File: src/rtl/lc3_pkg.sv
// Shared definitions for the LC-3 memory-interface slice.
package lc3_pkg;

   localparam int WORD_W = 16;

   // Memory-access FSM states
   typedef enum logic [1:0] {
      ST_IDLE = 2'b00,
      ST_RD   = 2'b01,
      ST_WR   = 2'b10,
      ST_DONE = 2'b11
   } state_t;

   // LDMDR control encodings; 2'b11 is reserved and behaves as HOLD
   typedef enum logic [1:0] {
      LDMDR_HOLD = 2'b00,
      LDMDR_BUS  = 2'b01,
      LDMDR_MEM  = 2'b10
   } ldmdr_t;

endpackage

File: src/rtl/lc3_wait_timer.sv
// Counts unacknowledged access cycles; flags the cycle that would
// bring the count up to TIMEOUT so the FSM can abort on that edge.
module lc3_wait_timer #(
   parameter int TIMEOUT = 64
) (
   input  logic CLK,
   input  logic RESET_N,
   input  logic clear,
   input  logic enable,
   output logic expired
);

   localparam int CW = $clog2(TIMEOUT + 1);

   logic [CW-1:0] cnt;

   // Wait-cycle counter, cleared while no access is in flight
   always_ff @(posedge CLK or negedge RESET_N) begin
      if (!RESET_N)
         cnt <= '0;
      else if (clear)
         cnt <= '0;
      else if (enable)
         cnt <= cnt + 1'b1;
   end

   // The current unacked cycle is the TIMEOUT-th one
   assign expired = enable && (cnt == CW'(TIMEOUT - 1));

endmodule

File: src/rtl/lc3_mem_ctrl.sv
// LC-3 MAR/MDR memory controller: loads MAR/MDR from the processor bus,
// runs single read/write accesses with ACK handshake and a wait timeout,
// and pulses R once when each access finishes (normally or by timeout).
module lc3_mem_ctrl
   import lc3_pkg::*;
#(
   parameter int TIMEOUT = 64
) (
   input  logic              CLK,
   input  logic              RESET_N,
   input  logic [WORD_W-1:0] BUS,
   input  logic              LDMAR,
   input  logic [1:0]        LDMDR,
   input  logic              MEM_RW,
   input  logic              GATE_MDR_SEL,
   output logic [WORD_W-1:0] MDR_OUT,
   output logic              R,
   output logic              ERR,
   output logic              MEM_REQ,
   output logic              MEM_WE,
   output logic [WORD_W-1:0] MEM_ADDR,
   output logic [WORD_W-1:0] MEM_WDATA,
   input  logic [WORD_W-1:0] MEM_RDATA,
   input  logic              MEM_ACK
);

   state_t            state, state_nxt;
   logic [WORD_W-1:0] mar, mdr;
   logic              busy;
   logic              timer_clr, timer_en, expired;
   logic              timeout_hit;

   assign busy        = (state == ST_RD) || (state == ST_WR);
   assign timer_en    = busy && !MEM_ACK;
   assign timeout_hit = expired;   // expired already implies busy and no ACK

   lc3_wait_timer #(.TIMEOUT(TIMEOUT)) u_timer (
      .CLK     (CLK),
      .RESET_N (RESET_N),
      .clear   (timer_clr),
      .enable  (timer_en),
      .expired (expired)
   );

   // State register
   always_ff @(posedge CLK or negedge RESET_N) begin
      if (!RESET_N)
         state <= ST_IDLE;
      else
         state <= state_nxt;
   end

   // Next-state logic; a write request beats a read request in the same cycle
   always_comb begin
      state_nxt = state;
      timer_clr = 1'b0;
      case (state)
         ST_IDLE: begin
            timer_clr = 1'b1;
            if (MEM_RW)
               state_nxt = ST_WR;
            else if (LDMDR == LDMDR_MEM)
               state_nxt = ST_RD;
         end
         ST_RD, ST_WR: begin
            if (MEM_ACK || timeout_hit)
               state_nxt = ST_DONE;
         end
         ST_DONE: state_nxt = ST_IDLE;
         default: state_nxt = ST_IDLE;
      endcase
   end

   // MAR/MDR/ERR: bus loads only in IDLE, read data only on an acked read
   always_ff @(posedge CLK or negedge RESET_N) begin
      if (!RESET_N) begin
         mar <= '0;
         mdr <= '0;
         ERR <= 1'b0;
      end else begin
         if (state == ST_IDLE) begin
            if (LDMAR)
               mar <= BUS;
            if (LDMDR == LDMDR_BUS)
               mdr <= BUS;
         end
         if (state == ST_RD && MEM_ACK)
            mdr <= MEM_RDATA;
         if (timeout_hit)
            ERR <= 1'b1;
      end
   end

   // Outputs decode straight from state so reset kills the request at once
   assign MEM_REQ   = busy;
   assign MEM_WE    = (state == ST_WR);
   assign R         = (state == ST_DONE);
   assign MEM_ADDR  = mar;
   assign MEM_WDATA = mdr;
   assign MDR_OUT   = GATE_MDR_SEL ? mdr : '0;

endmodule

File: config.mk
export PLATFORM = asap7
export DESIGN_NAME = lc3_mem_ctrl
export DESIGN_NICKNAME = d
export VERILOG_FILES = /design/src/rtl/lc3_pkg.sv /design/src/rtl/lc3_wait_timer.sv /design/src/rtl/lc3_mem_ctrl.sv
export SDC_FILE = /design/constraint.sdc
export NUM_CORES = 1
export LEC_CHECK = 0
export BUFFER_PORTS_ARGS = -buffer_cell BUFx2_ASAP7_75t_R
export CORE_ASPECT_RATIO = 0.75
export CORE_MARGIN = 1
export CORE_UTILIZATION = 51
export CORNER = TC
export CTS_CLUSTER_DIAMETER = 8
export DETAILED_ROUTE_END_ITERATION = 8
export GPL_TIMING_DRIVEN = 1
export PLACE_DENSITY = 0.82
export REMOVE_ABC_BUFFERS = 1
export SKIP_CTS_REPAIR_TIMING = 1
export SLEW_MARGIN = 20
export SYNTH_ARGS = -nofsm -noshare
export SYNTH_HDL_FRONTEND = slang
export SYNTH_HIERARCHICAL = 1
export SYNTH_MINIMUM_KEEP_SIZE = 0
export SYNTH_SLANG_ARGS = --single-unit
File: constraint.sdc
# times in ps, capacitances in fF
create_clock -name CLK -period 340 [get_ports CLK]
set_input_delay 68 -clock CLK [delete_from_list [all_inputs] [get_ports CLK]]
set_output_delay 68 -clock CLK [all_outputs]
set_load 2 [all_outputs]
# Word level (Yosys, flattened, before mapping)
# Index checks and enable logic that the tools add are counted.
[op_classes] addsub=1 n_eq_ne=8 muxes=11 reduce_logical=14
[ops] operator="$mux W16" n=4
[ops] operator="$mux W7" n=2
[ops] operator="$add A7 B1 Y7 const B" n=1
[ops] operator="$eq A7 B6 Y1 const B" n=1
[ops] operator="$eq A2 B2 Y1 const B" n=3
[ops] operator="$mux W2" n=3
[ops] operator="$pmux W2 S3" n=1
[ops] operator="$reduce_and A2 Y1" n=3
[ops] operator="$reduce_bool A2 Y1" n=3
[ops] operator="$eq A2 B1 Y1 const B" n=2
[ops] operator="$logic_and A1 B1 Y1" n=3
[ops] operator="$ne A3 B3 Y1 const B" n=1
[ops] operator="$logic_not A2 Y1" n=1
[ops] operator="$logic_or A1 B1 Y1" n=2
[ops] operator="$ne A2 B2 Y1 const B" n=1
[ops] operator="$reduce_or A2 Y1" n=1
[ops] operator="$logic_not A1 Y1" n=1
[ops] operator="$mux W1" n=1
[word_totals] regBits=42 inputBits=40 out_inout_bits=52 elab_cells=39

# Depth between registers and ports, before layout
# Gate-level depths: netlist of run 1.
[depth] ltp_word=7 ltp_mapped=7 ltp_nobuf=5

# By module
# The synthesis of run 1 kept the hierarchy.
[by_module_without_submodules] mod="lc3_mem_ctrl" n_inst=1 cells_each=184 area_per_inst_um2=26.346
[by_module_without_submodules] mod="lc3_wait_timer" n_inst=1 cells_each=48 area_per_inst_um2=6.371

# Worst setup path before layout of run 1
# Ideal clock, no wire load.
[synth_timing] path_type="reg2reg" from="register state[1]" to="register state[0]" setup_time_ps=19.0 arrival_ps=249.0 required_time_ps=321.0 slack_ps=72.0 stages_incl_launch_ff=8 period_less_slack_ps=268.0 cell_sequence="DFFASRHQNx1 -> BUFx6f -> XOR2x2 -> AND2x2 -> BUFx3 -> AND5x1 -> OA21x2 -> AO21x1"
[synth_between] elab_chain_len=7 elab_cells_between_ends=13 classes_between="5 x eq/ne; 1 x mux; 7 x reduce/logical"
[synth_lines] item="from (decl)" line_no="lc3_mem_ctrl.sv:27" rtl="state_t state, state_nxt;"
[synth_lines] item="from (signal assigned)" line_no="lc3_mem_ctrl.sv:50" rtl="state <= state_nxt;"
[synth_lines] item="$eq A2 B1 Y1 or $eq A2 B2 Y1 (tied branches)" line_no="lc3_mem_ctrl.sv:33" rtl="assign busy = (state == ST_RD) || (state == ST_WR);"
[synth_lines] item="$logic_or A1 B1 Y1 (*)" line_no="lc3_mem_ctrl.sv:33"
[synth_lines] item="via MEM_REQ" line_no="lc3_mem_ctrl.sv:19" rtl="output logic MEM_REQ,"
[synth_lines] item="$logic_and A1 B1 Y1 (*)" line_no="lc3_mem_ctrl.sv:34" rtl="assign timer_en = busy && !MEM_ACK;"
[synth_lines] item="via timer_en" line_no="lc3_mem_ctrl.sv:30" rtl="logic timer_clr, timer_en, expired;"
[synth_lines] item="$logic_and A1 B1 Y1 (*)" line_no="lc3_wait_timer.sv:28" rtl="assign expired = enable && (cnt == CW'(TIMEOUT - 1));"
[synth_lines] item="via expired" line_no="lc3_mem_ctrl.sv:30"
[synth_lines] item="$logic_or A1 B1 Y1 (*)" line_no="lc3_mem_ctrl.sv:66" rtl="if (MEM_ACK || timeout_hit)"
[synth_lines] item="$ne A2 B2 Y1 (no source line) (*)"
[synth_lines] item="$reduce_and A2 Y1 (no source line) (*)"
# Mark *: on every way through the listed nets, which the timed path passes. The rest lies on a longest branch.
# A chain may end at the register's enable or synchronous reset.

# Worst setup path after layout of run 1
[layout_timing] from="register state[0]" to="output MEM_WE"
[layout_between] elab_chain_len=1
[layout_lines] item="$eq A2 B2 Y1" line_no="lc3_mem_ctrl.sv:96" rtl="assign MEM_WE = (state == ST_WR);"
[layout_lines] item="to (decl)" line_no="lc3_mem_ctrl.sv:20" rtl="output logic MEM_WE,"
# Every way passes these cells.

==> flow_summary_export.csv, run 1 <==
group,metric,value,unit
status,outcome,"finished, final reports clean",
hold_path,min_path_cells,2,
cts,clock-root-buffer,"BUFx2_ASAP7_75t_R",
sta,slew-limit-headroom,0.404,
worst_setup_path,critical_path_peak_fanout,6,
detailed_routing,post_drt_via_cell_ratio,6.13,
hold_path,hold_path_startpoint,"BUS[10]",
worst_setup_path,critical_path_class,"flop to output pin",
placed_design,placed_cells_incl_taps,404,
cts,cts.reportedPaths.clkPinSlew,37,ps
cts,clock_tree.buffer_depth,2,
finish,post_route_cells_drive_above_1_share,0.392,
power,power_density,17200,mW/mm^2
synthesis,ys_seq_area_frac,0.487,
worst_setup_path,timing.critical_path.from_type,"flop",
finish,n_antenna_cell,0,
floorplan,floorplan.die.width,11.2,microns
synthesis,synth-simple-area-share,0.212,
placed_design,placer_s_final_routability_congestion_estimate,0.531,
detailed_routing,drt_pass1_iterations,4,
worst_setup_path,critical_path_required,272,ps
grt,grt_pass1_wl,1110,microns
synthesis,syn-mean-instance-area,0.141,sq um
synthesis,syn_area,32.7,sq um
synthesis,postSynthCellCount,232,
sta,unrepaired_setup_endpoints_after_global_routing,"no",
cts,tritoncts,"built",
worst_setup_path,cp-end-kind,"output pin",
cts,cts_htree_levels,2,
floorplan,floorplan.die_area,101,sq um
finish,nNetsFinal,401,
finish,final_cell_mix,"BUFx2_ASAP7_75t_R, INVx1_ASAP7_75t_R, DFFASRHQNx1_ASAP7_75t_R, TIEHIx1_ASAP7_75t_R, AO21x1_ASAP7_75t_R",
detailed_routing,wl,681,microns
sta,total_setup_violations_reported_at_the_end_of_the_flow,0,
detailed_routing,m3RoutedLength,293,microns
sta,fmaxAchievable,3400,MHz
sta,timing.setup.tns,0,ps
detailed_routing,post-route-drc-count,0,
synthesis,synthXorXnorAreaFrac,0.00980,
cts,clock_sink_count,42,
finish,area_growth_syn_to_layout,29.2,%
finish,finish.cell_count_without_fillers,412,
placed_design,place.port_buffers,91,
grt,grt_pass1_vias,2418,
worst_setup_path,arrival,226,ps
finish,n_fill_cell,358,
synthesis,synth-compound-area-share,0.188,
floorplan,io_pins,92,
synthesis,dominant_combinational_cell_family_by_area_after_synthesis,"simple AND/OR/NAND/NOR gates",
cts,insertion_delay,53,ps
placed_design,detailed_place_hpwl,521,microns
detailed_routing,route.m4.wl,91,microns
hold_path,worst_hold_end,"MEM_ADDR[10]",
hold_path,min_path_type,"primary input to flop",
worst_setup_path,timing.rr.start,"state[1]",
power,ir_drop,4.66,mV
detailed_routing,drt.antenna.violating_nets,0,
worst_setup_path,reg2reg_setup_slack,53,ps
grt,grt_remaining_overflow,0,
sta,clock_skew,4.36,ps
detailed_routing,detailedRoute.firstIterationViolations,50,
floorplan,rows,25,
detailed_routing,top_layer_used,"M5",
finish,layout_commonest_cell,"BUFx2_ASAP7_75t_R",
synthesis,ys_seq_elements,42,
cts,cts_made_buffers,5,
synthesis,post_synth_fa_ha_maj_area_fraction,0,
sta,timing_hold_violations_final,0,
sta,fin_crit_sh,0.865,
sta,tightest_slew,191,ps
sta,finalWorstPathRequiredPeriod,294,ps
worst_setup_path,reg2regPathDepth,5,
detailed_routing,detail_route.wl_per_cell,1.65,microns
synthesis,yosysWarningCount,33,
worst_setup_path,timing.rr.end,"state[0]",
detailed_routing,wl_m2,257,microns
floorplan,core-area,62.0,sq um
floorplan,die_h,8.94,microns
grt,grt_max_degree,43,
detailed_routing,num_vias,2524,
floorplan,initial_core_util,0.528,
synthesis,yosys.cell_types.count,33,
power,total_leakage_power,0.0282,uW
grt,global_route.usage.total,0.0870,
flow_run,max_cap_violations,0,
sta,finalMaxSlewViolations,0,
-- critical path, cell delays in order, from the launching register on --
cell and delay, ps:
DFFASRHQNx1_ASAP7_75t_R 89, INVx1_ASAP7_75t_R 35, NOR2x1_ASAP7_75t_R 20, BUFx2_ASAP7_75t_R 29
-- per-layer routing --
layer  up-vias  GRT usage
M1         954          -
M2        1322      0.198
M3         200      0.158
M4          48     0.0414
M5           0     0.0331
M6           0          0
M7           -          0
-- cells by family after synthesis --
logic type / after synthesis
buffers and inverters: 58
xor gates and xnor gates: 2
DFF: 42
AOI/OAI and AO/OA: 56
other: 2
and+or+nand+nor: 72
-- layout make-up --
cell class / instances / area [sq um] / area share
flip-flops and latches: 42 / 15.9 / 0.377
multi-input cells: 130 / 13.4 / 0.317
repair buffers: 93 / 6.81 / 0.161
inverters: 47 / 2.06 / 0.0486
tie cells: 42 / 1.84 / 0.0434
well taps: 50 / 1.46 / 0.0345
clock buffers: 8 / 0.816 / 0.0193
-- state kept, by name, indices dropped and copies added (netlist names) --
register and flops:
state 2, MEM_WDATA 16, ERR 1, MEM_ADDR 16, u_timer/cnt 7
-- metrics by stage --
step / total power (uW) / cell area (sq um) / utilization / worst slack (ps) / hold WS [ps]
after global routing: 757 / 42.3 / 0.682 / 36.1 / 23.3
after global placement: 643 / 41.5 / 0.669 / 62.8 / 72.0
after detailed placement: 648 / 41.5 / 0.669 / 58.4 / 72.5
after floorplan: 526 / 33.2 / - / 55.0 / 46.8
final: 728 / 42.3 / 0.682 / 45.8 / 27.7
after CTS: 731 / 42.3 / 0.682 / 45.0 / 26.3
-- power by group --
part           switching, uW  internal, uW
combinational            189           186
sequential              44.8           221
clock                   46.0          40.0
total                    280           448
-- synth_stat cells, drive strengths merged --
library cell / number / area share
INV: 47 / 0.063
DFFASRHQN: 42 / 0.49
AO21: 35 / 0.096
NOR2: 26 / 0.071
AND2: 21 / 0.058
AO22: 14 / 0.056
BUF: 11 / 0.039
AND3: 6 / 0.023
OR2: 4 / 0.012
OR3: 4 / 0.011
AND5: 3 / 0.011
NAND2: 3 / 0.0080
OA31: 2 / 0.013
OAI21: 2 / 0.0071
OR4: 2 / 0.0067
TIEHI: 2 / 0.0027
AND4: 1 / 0.0031
AO31: 1 / 0.0071
AOI22: 1 / 0.0045
NOR3: 1 / 0.0049
OA21: 1 / 0.0031
OR5: 1 / 0.0036
XNOR2: 1 / 0.0049
XOR2: 1 / 0.0049
-- how the worst max path moves through the flow --
stage,to,slack (ps),start
6_report,MEM_WE,46,state[0]
5_1_grt,MEM_WE,36,state[0]
4_1_cts,MEM_WE,45,state[0]
3_5_place_dp,state[0],58,state[1]
3_3_place_gp,state[0],63,state[1]
2_1_floorplan,MEM_ADDR[0],55,state[1]
Note: power is estimated with default switching activity, not from simulation.
==> inputs of run 2 (changes only) <==
==> config.mk (replaced) <==
export PLATFORM = asap7
export DESIGN_NAME = lc3_mem_ctrl
export DESIGN_NICKNAME = d
export VERILOG_FILES = /design/src/rtl/lc3_pkg.sv /design/src/rtl/lc3_wait_timer.sv /design/src/rtl/lc3_mem_ctrl.sv
export SDC_FILE = /design/constraint.sdc
export NUM_CORES = 1
export LEC_CHECK = 0
export CORE_ASPECT_RATIO = 0.75
export CORE_MARGIN = 1
export CORE_UTILIZATION = 63
export CORNER = TC
export CTS_CLUSTER_DIAMETER = 8
export DETAILED_ROUTE_END_ITERATION = 8
export DONT_BUFFER_PORTS = 1
export GPL_TIMING_DRIVEN = 1
export PLACE_DENSITY = 0.81
export REMOVE_ABC_BUFFERS = 1
export SKIP_CTS_REPAIR_TIMING = 1
export SLEW_MARGIN = 20
export SYNTH_ARGS = -nofsm -noshare
export SYNTH_HDL_FRONTEND = slang
export SYNTH_SLANG_ARGS = --single-unit
==> flow_summary_export.csv, run 2 <==
group,metric,value,unit
floorplan,initial_core_util,0.641,
sta,finalWorstPathRequiredPeriod,323,ps
sta,final_critical_path_setup_slack,16.9,ps
synthesis,ys_seq_elements,42,
floorplan,floorplan.die_area,86.3,sq um
hold_path,hold_path_startpoint,"BUS[11]",
power,pwr-share-comb,0.493,
floorplan,die_h,8.30,microns
detailed_routing,wl_m2,228,microns
finish,n_antenna_cell,0,
synthesis,ys_seq_area_frac,0.478,
finish,fin_util,0.705,
worst_setup_path,critical_path_peak_fanout,19,
finish,final_cell_mix,"DFFASRHQNx1_ASAP7_75t_R, TIEHIx1_ASAP7_75t_R, INVx1_ASAP7_75t_R",
worst_setup_path,arrival,255,ps
detailed_routing,wl,661,microns
grt,grt_remaining_overflow,0,
sta,timing_hold_violations_final,0,
worst_setup_path,timing.critical_path.cells,"INVx2 -> AND2x2",
worst_setup_path,timing.critical_path.slowest_cell_delay,105,ps
synthesis,synthArstFlopShare,1.00,
synthesis,synthDominantCellAreaShare,0.478,
synthesis,syn-mean-instance-area,0.149,sq um
sta,tightest_slew,186,ps
detailed_routing,post-route-drc-count,0,
grt,global_route.usage.total,0.0943,
sta,unrepaired_setup_endpoints_after_global_routing,"no",
synthesis,netlist_top_cells_count,"DFFASRHQNx1_ASAP7_75t_R, INVx1_ASAP7_75t_R, AND2x2_ASAP7_75t_R",
synthesis,synth_top_cells_by_area,"DFFASRHQNx1_ASAP7_75t_R, AO31x2_ASAP7_75t_R, INVx1_ASAP7_75t_R",
sta,fin_crit_sh,0.950,
placed_design,detailed_place_hpwl,516,microns
cts,cts_htree_levels,2,
worst_setup_path,critical_path_required,272,ps
worst_setup_path,path_delay_family,"flip-flops",
detailed_routing,drt_pass1_iterations,4,
worst_setup_path,timing.rr.start,"state[1]",
power,p_sw,288,uW
synthesis,synthFlopType,"DFFASRHQNx1_ASAP7_75t_R",
synthesis,yosys.cell_count.top_type,"DFFASRHQNx1_ASAP7_75t_R",
finish,post_route_cells_drive_above_1_share,0.246,
worst_setup_path,timing.critical_path.from_type,"flop",
worst_setup_path,timing.critical_path.buf_inv,1,
floorplan,rows,23,
status,outcome,"finished, final reports clean",
sta,fmaxAchievable,3100,MHz
hold_path,min_path_type,"primary input to flop",
floorplan,core-area,52.0,sq um
sta,clock_skew,5.82,ps
power,total_leakage_power,0.0209,uW
detailed_routing,route.m4.wl,107,microns
sta,total_setup_violations_reported_at_the_end_of_the_flow,0,
worst_setup_path,critical_path_class,"flop to output pin",
finish,final_cell_area,36.7,sq um
detailed_routing,post_drt_via_cell_ratio,7.18,
placed_design,dp_worst_setup_slack,67.7,ps
cts,clock-root-buffer,"BUFx2_ASAP7_75t_R",
cts,clock_tree.buffer_depth,2,
power,total_power,684,uW
finish,area_growth_syn_to_layout,10.0,%
power,power.sequential.fraction,0.398,
power,cellInternalPower,396,uW
grt,grt_max_degree,43,
power,ir_drop,7.42,mV
cts,insertion_delay,55,ps
placed_design,place.port_buffers,0,
worst_setup_path,crit_path_start,"state[1]",
cts,cts.reportedPaths.clkPinSlew,40,ps
placed_design,placer_s_final_routability_congestion_estimate,0.562,
cts,tritoncts,"built",
worst_setup_path,timing.critical_path.slowest_stage_cell,"DFFASRHQNx1_ASAP7_75t_R",
detailed_routing,detailedRoute.firstIterationViolations,79,
power,fraction_of_power_spent_switching_nets,0.421,
synthesis,synth.largest_area_cell,"DFFASRHQNx1_ASAP7_75t_R",
grt,grt_pass1_vias,2086,
synthesis,postSynthCellCount,224,
sta,finalMaxSlewViolations,0,
sta,timing.setup.tns,0,ps
placed_design,placedInstanceArea,35.9,sq um
detailed_routing,drt.antenna.violating_nets,0,
cts,cts_made_buffers,5,
floorplan,io_pins,92,
cts,clock_sink_count,42,
synthesis,yosys.cell_types.count,29,
detailed_routing,m3RoutedLength,254,microns
detailed_routing,detail_route.wl_per_cell,2.11,microns
grt,grt_pass1_wl,1020,microns
sta,slew-limit-headroom,0.419,
synthesis,syn_area,33.3,sq um
synthesis,yosysWarningCount,1,
flow_run,max_cap_violations,0,
detailed_routing,num_vias,2254,
power,power_density,18600,mW/mm^2
finish,nNetsFinal,307,
power,power.clock.fraction,0.110,
worst_setup_path,cp-end-kind,"output pin",
floorplan,floorplan.die.width,10.4,microns
[run 2: final cells by class]
type / instances / area [sq um]
clock inverters: 2 / 0.146
flip-flops and latches: 42 / 15.9
inverters: 42 / 1.87
clock buffers: 6 / 0.539
fillers: 272 / 15.3
well taps: 46 / 1.34
repair buffers: 5 / 0.423
tie cells: 42 / 1.84
multi-input cells: 129 / 14.6
[run 2: worst register-to-register path: stages (launching register included)]
cell                     delay [ps]
DFFASRHQNx1_ASAP7_75t_R         105
NAND2x1_ASAP7_75t_R              60
INVx1_ASAP7_75t_R                32
AND3x2_ASAP7_75t_R               38
AO222x2_ASAP7_75t_R              45
[run 2: kinds of logic (layout without fill, tap and decap cells)]
| logic type | count (synthesis) | in the layout | share of synthesized area |
|---|---|---|---|
| and+or+nand+nor | 67 | 67 | 0.183 |
| AOI/OAI and AO/OA | 59 | 59 | 0.239 |
| buffers and inverters | 52 | 55 | 0.0832 |
| DFF | 42 | 42 | 0.478 |
| xor gates and xnor gates | 3 | 3 | 0.0153 |
| other | 1 | 42 | 0.00131 |
[run 2: per-stage QoR]
step | cells | hold WS (ps)
final | 314 | 7.42
after global routing | 314 | 3.38
after CTS | 313 | -19.5
after detailed placement | 305 | 47.5
after global placement | 305 | 47.5
after floorplan | 255 | 46.8
[run 2: final timing paths]
path                                end  slack [ps]  depth (start not counted)
hold / removal             MEM_ADDR[11]           7                          1
setup reg to reg           MEM_WDATA[5]          56                          4
setup / recovery                 MEM_WE          17                          2
max in group asynchronous   MEM_ADDR[2]         256                          1
hold reg to reg                     ERR          55                          1
min in group asynchronous  MEM_WDATA[1]          39                          1
[run 2: power groups by stage]
stage	Clock, uW	Sequential, uW	Combinational [uW]
floorplan	0	283	286
global placement	0	276	331
detailed placement	0	277	335
CTS	74.9	272	336
global route	79.1	276	354
finish	74.9	272	337
[run 2: routing by layer]
layer / share of wire / up-vias / GRT usage
M7: 0 / - / 0
M6: 0 / 0 / 0
M5: 0.11 / 0 / 0.0608
M4: 0.16 / 53 / 0.0496
M3: 0.38 / 218 / 0.150
M2: 0.34 / 1182 / 0.214
M1: - / 801 / -
==> inputs of run 3 (changes only) <==
--- a/config.mk
+++ b/config.mk
@@ -14,7 +14,6 @@
 export DONT_BUFFER_PORTS = 1
 export GPL_TIMING_DRIVEN = 1
 export PLACE_DENSITY = 0.81
-export REMOVE_ABC_BUFFERS = 1
 export SKIP_CTS_REPAIR_TIMING = 1
 export SLEW_MARGIN = 20
 export SYNTH_ARGS = -nofsm -noshare
==> flow_summary_export.csv, run 3 (synthesized netlist as in run 2, its figures left out) <==
group,metric,value,unit
status,outcome,"finished, final reports clean",
cts,clock-root-buffer,"BUFx2_ASAP7_75t_R",
sta,timing_hold_violations_final,0,
flow_run,max_cap_violations,0,
floorplan,floorplan.die_area,86.3,sq um
power,fraction_of_power_spent_switching_nets,0.414,
power,ir_drop,7.36,mV
cts,tritoncts,"built",
placed_design,place.port_buffers,0,
worst_setup_path,critical_path_peak_fanout,19,
floorplan,io_pins,92,
detailed_routing,post-route-drc-count,0,
cts,cts_htree_levels,2,
detailed_routing,wl,659,microns
power,power.clock.fraction,0.124,
finish,finish.cell_count_without_fillers,314,
cts,cts.reportedPaths.clkPinSlew,39,ps
cts,clock_sink_count,42,
cts,insertion_delay,55,ps
power,pwr-share-comb,0.482,
grt,grt_pass1_vias,2047,
detailed_routing,post_drt_via_cell_ratio,7.15,
floorplan,die_h,8.30,microns
power,power.sequential.fraction,0.394,
power,power_density,18900,mW/mm^2
sta,fmaxAchievable,3350,MHz
sta,timing.setup.tns,0,ps
power,p_sw,287,uW
floorplan,core-area,52.0,sq um
detailed_routing,drt_pass1_iterations,4,
sta,slew-limit-headroom,0.441,
power,cellInternalPower,407,uW
sta,finalWorstPathRequiredPeriod,298,ps
finish,n_antenna_cell,0,
sta,tightest_slew,179,ps
sta,unrepaired_setup_endpoints_after_global_routing,"no",
grt,grt_remaining_overflow,0,
power,total_leakage_power,0.0212,uW
detailed_routing,detail_route.wl_per_cell,2.10,microns
finish,nNetsFinal,307,
detailed_routing,num_vias,2245,
detailed_routing,detailedRoute.firstIterationViolations,90,
worst_setup_path,critical_path_class,"flop to output pin",
cts,clock_tree.buffer_depth,2,
placed_design,detailed_place_hpwl,521,microns
floorplan,initial_core_util,0.641,
cts,cts_made_buffers,5,
sta,fin_crit_sh,0.878,
worst_setup_path,critical_path_required,272,ps
finish,area_growth_syn_to_layout,10.5,%
grt,global_route.usage.total,0.0936,
finish,final_cell_mix,"DFFASRHQNx1_ASAP7_75t_R, TIEHIx1_ASAP7_75t_R, INVx1_ASAP7_75t_R",
detailed_routing,drt.antenna.violating_nets,0,
worst_setup_path,cp-end-kind,"output pin",
sta,total_setup_violations_reported_at_the_end_of_the_flow,0,
placed_design,placer_s_final_routability_congestion_estimate,0.544,
finish,post_route_cells_drive_above_1_share,0.246,
hold_path,min_path_type,"primary input to flop",
grt,grt_pass1_wl,1020,microns
placed_design,placed_cells_incl_taps,305,
floorplan,rows,23,
floorplan,floorplan.die.width,10.4,microns
grt,grt_max_degree,43,
worst_setup_path,arrival,230,ps
sta,finalMaxSlewViolations,0,
worst_setup_path,timing.critical_path.from_type,"flop",
sta,clock_skew,5.04,ps
[run 3: changes by cell type in the layout (fill, tap and decap cells not counted), sizes merged]
| cell | previous run | this run |
|---|---|---|
| BUF | 11 | 12 |
| INV | 44 | 43 |
[run 3: stage by stage]
| stage | area, sq um | worst slack [ps] | utilization | hold slack [ps] | power (uW) |
|---|---|---|---|---|---|
| after floorplan | 35.1 | 112 | - | 46.8 | 589 |
| after global placement | 35.9 | 88.5 | 0.691 | 47.5 | 605 |
| after detailed placement | 35.9 | 84.8 | 0.691 | 47.4 | 611 |
| after CTS | 36.7 | 42.2 | 0.707 | -19.0 | 693 |
| after global routing | 36.8 | 34.0 | 0.708 | 4.39 | 719 |
| final | 36.8 | 41.6 | 0.708 | 9.27 | 694 |
[run 3: power groups by stage]
stage                     Clock, uW  Sequential [uW]  Combinational, uW
after global placement            0              277                329
after CTS                      86.6              273                333
after global routing           90.6              277                352
final                          85.8              274                334
after detailed placement          0              278                333
after floorplan                   0              269                320
[run 3: final timing paths]
kind                          start            to  slack [ps]  cells past startpoint
setup reg to reg           state[0]  MEM_WDATA[3]          74                      4
hold reg to reg                 ERR           ERR          56                      1
max in group asynchronous   RESET_N      state[1]         260                      1
min in group asynchronous   RESET_N  MEM_WDATA[0]          43                      1
hold / removal               BUS[2]   MEM_ADDR[2]           9                      1
setup / recovery           state[1]        MEM_WE          42                      2
[run 3: layer usage]
layer	track usage	vias to the layer above	wire length, microns
M1	-	803	-
M2	0.210	1190	223
M3	0.162	194	276
M4	0.0533	58	101
M5	0.0412	0	57
M6	0	0	0
M7	0	-	0
[run 3: area by class of cell]
cell class              instances  area, sq um
clock buffers                   7        0.744
multi-input cells             129         14.6
clock inverters                 1       0.0875
well taps                      46         1.34
tie cells                      42         1.84
repair buffers                  5        0.423
inverters                      42         1.87
flip-flops and latches         42         15.9
fillers                       266         15.2
[run 3: critical path, stage by stage (launching register included)]
cell and delay, ps:
DFFASRHQNx1_ASAP7_75t_R 92, INVx2_ASAP7_75t_R 45, AND2x2_ASAP7_75t_R 39
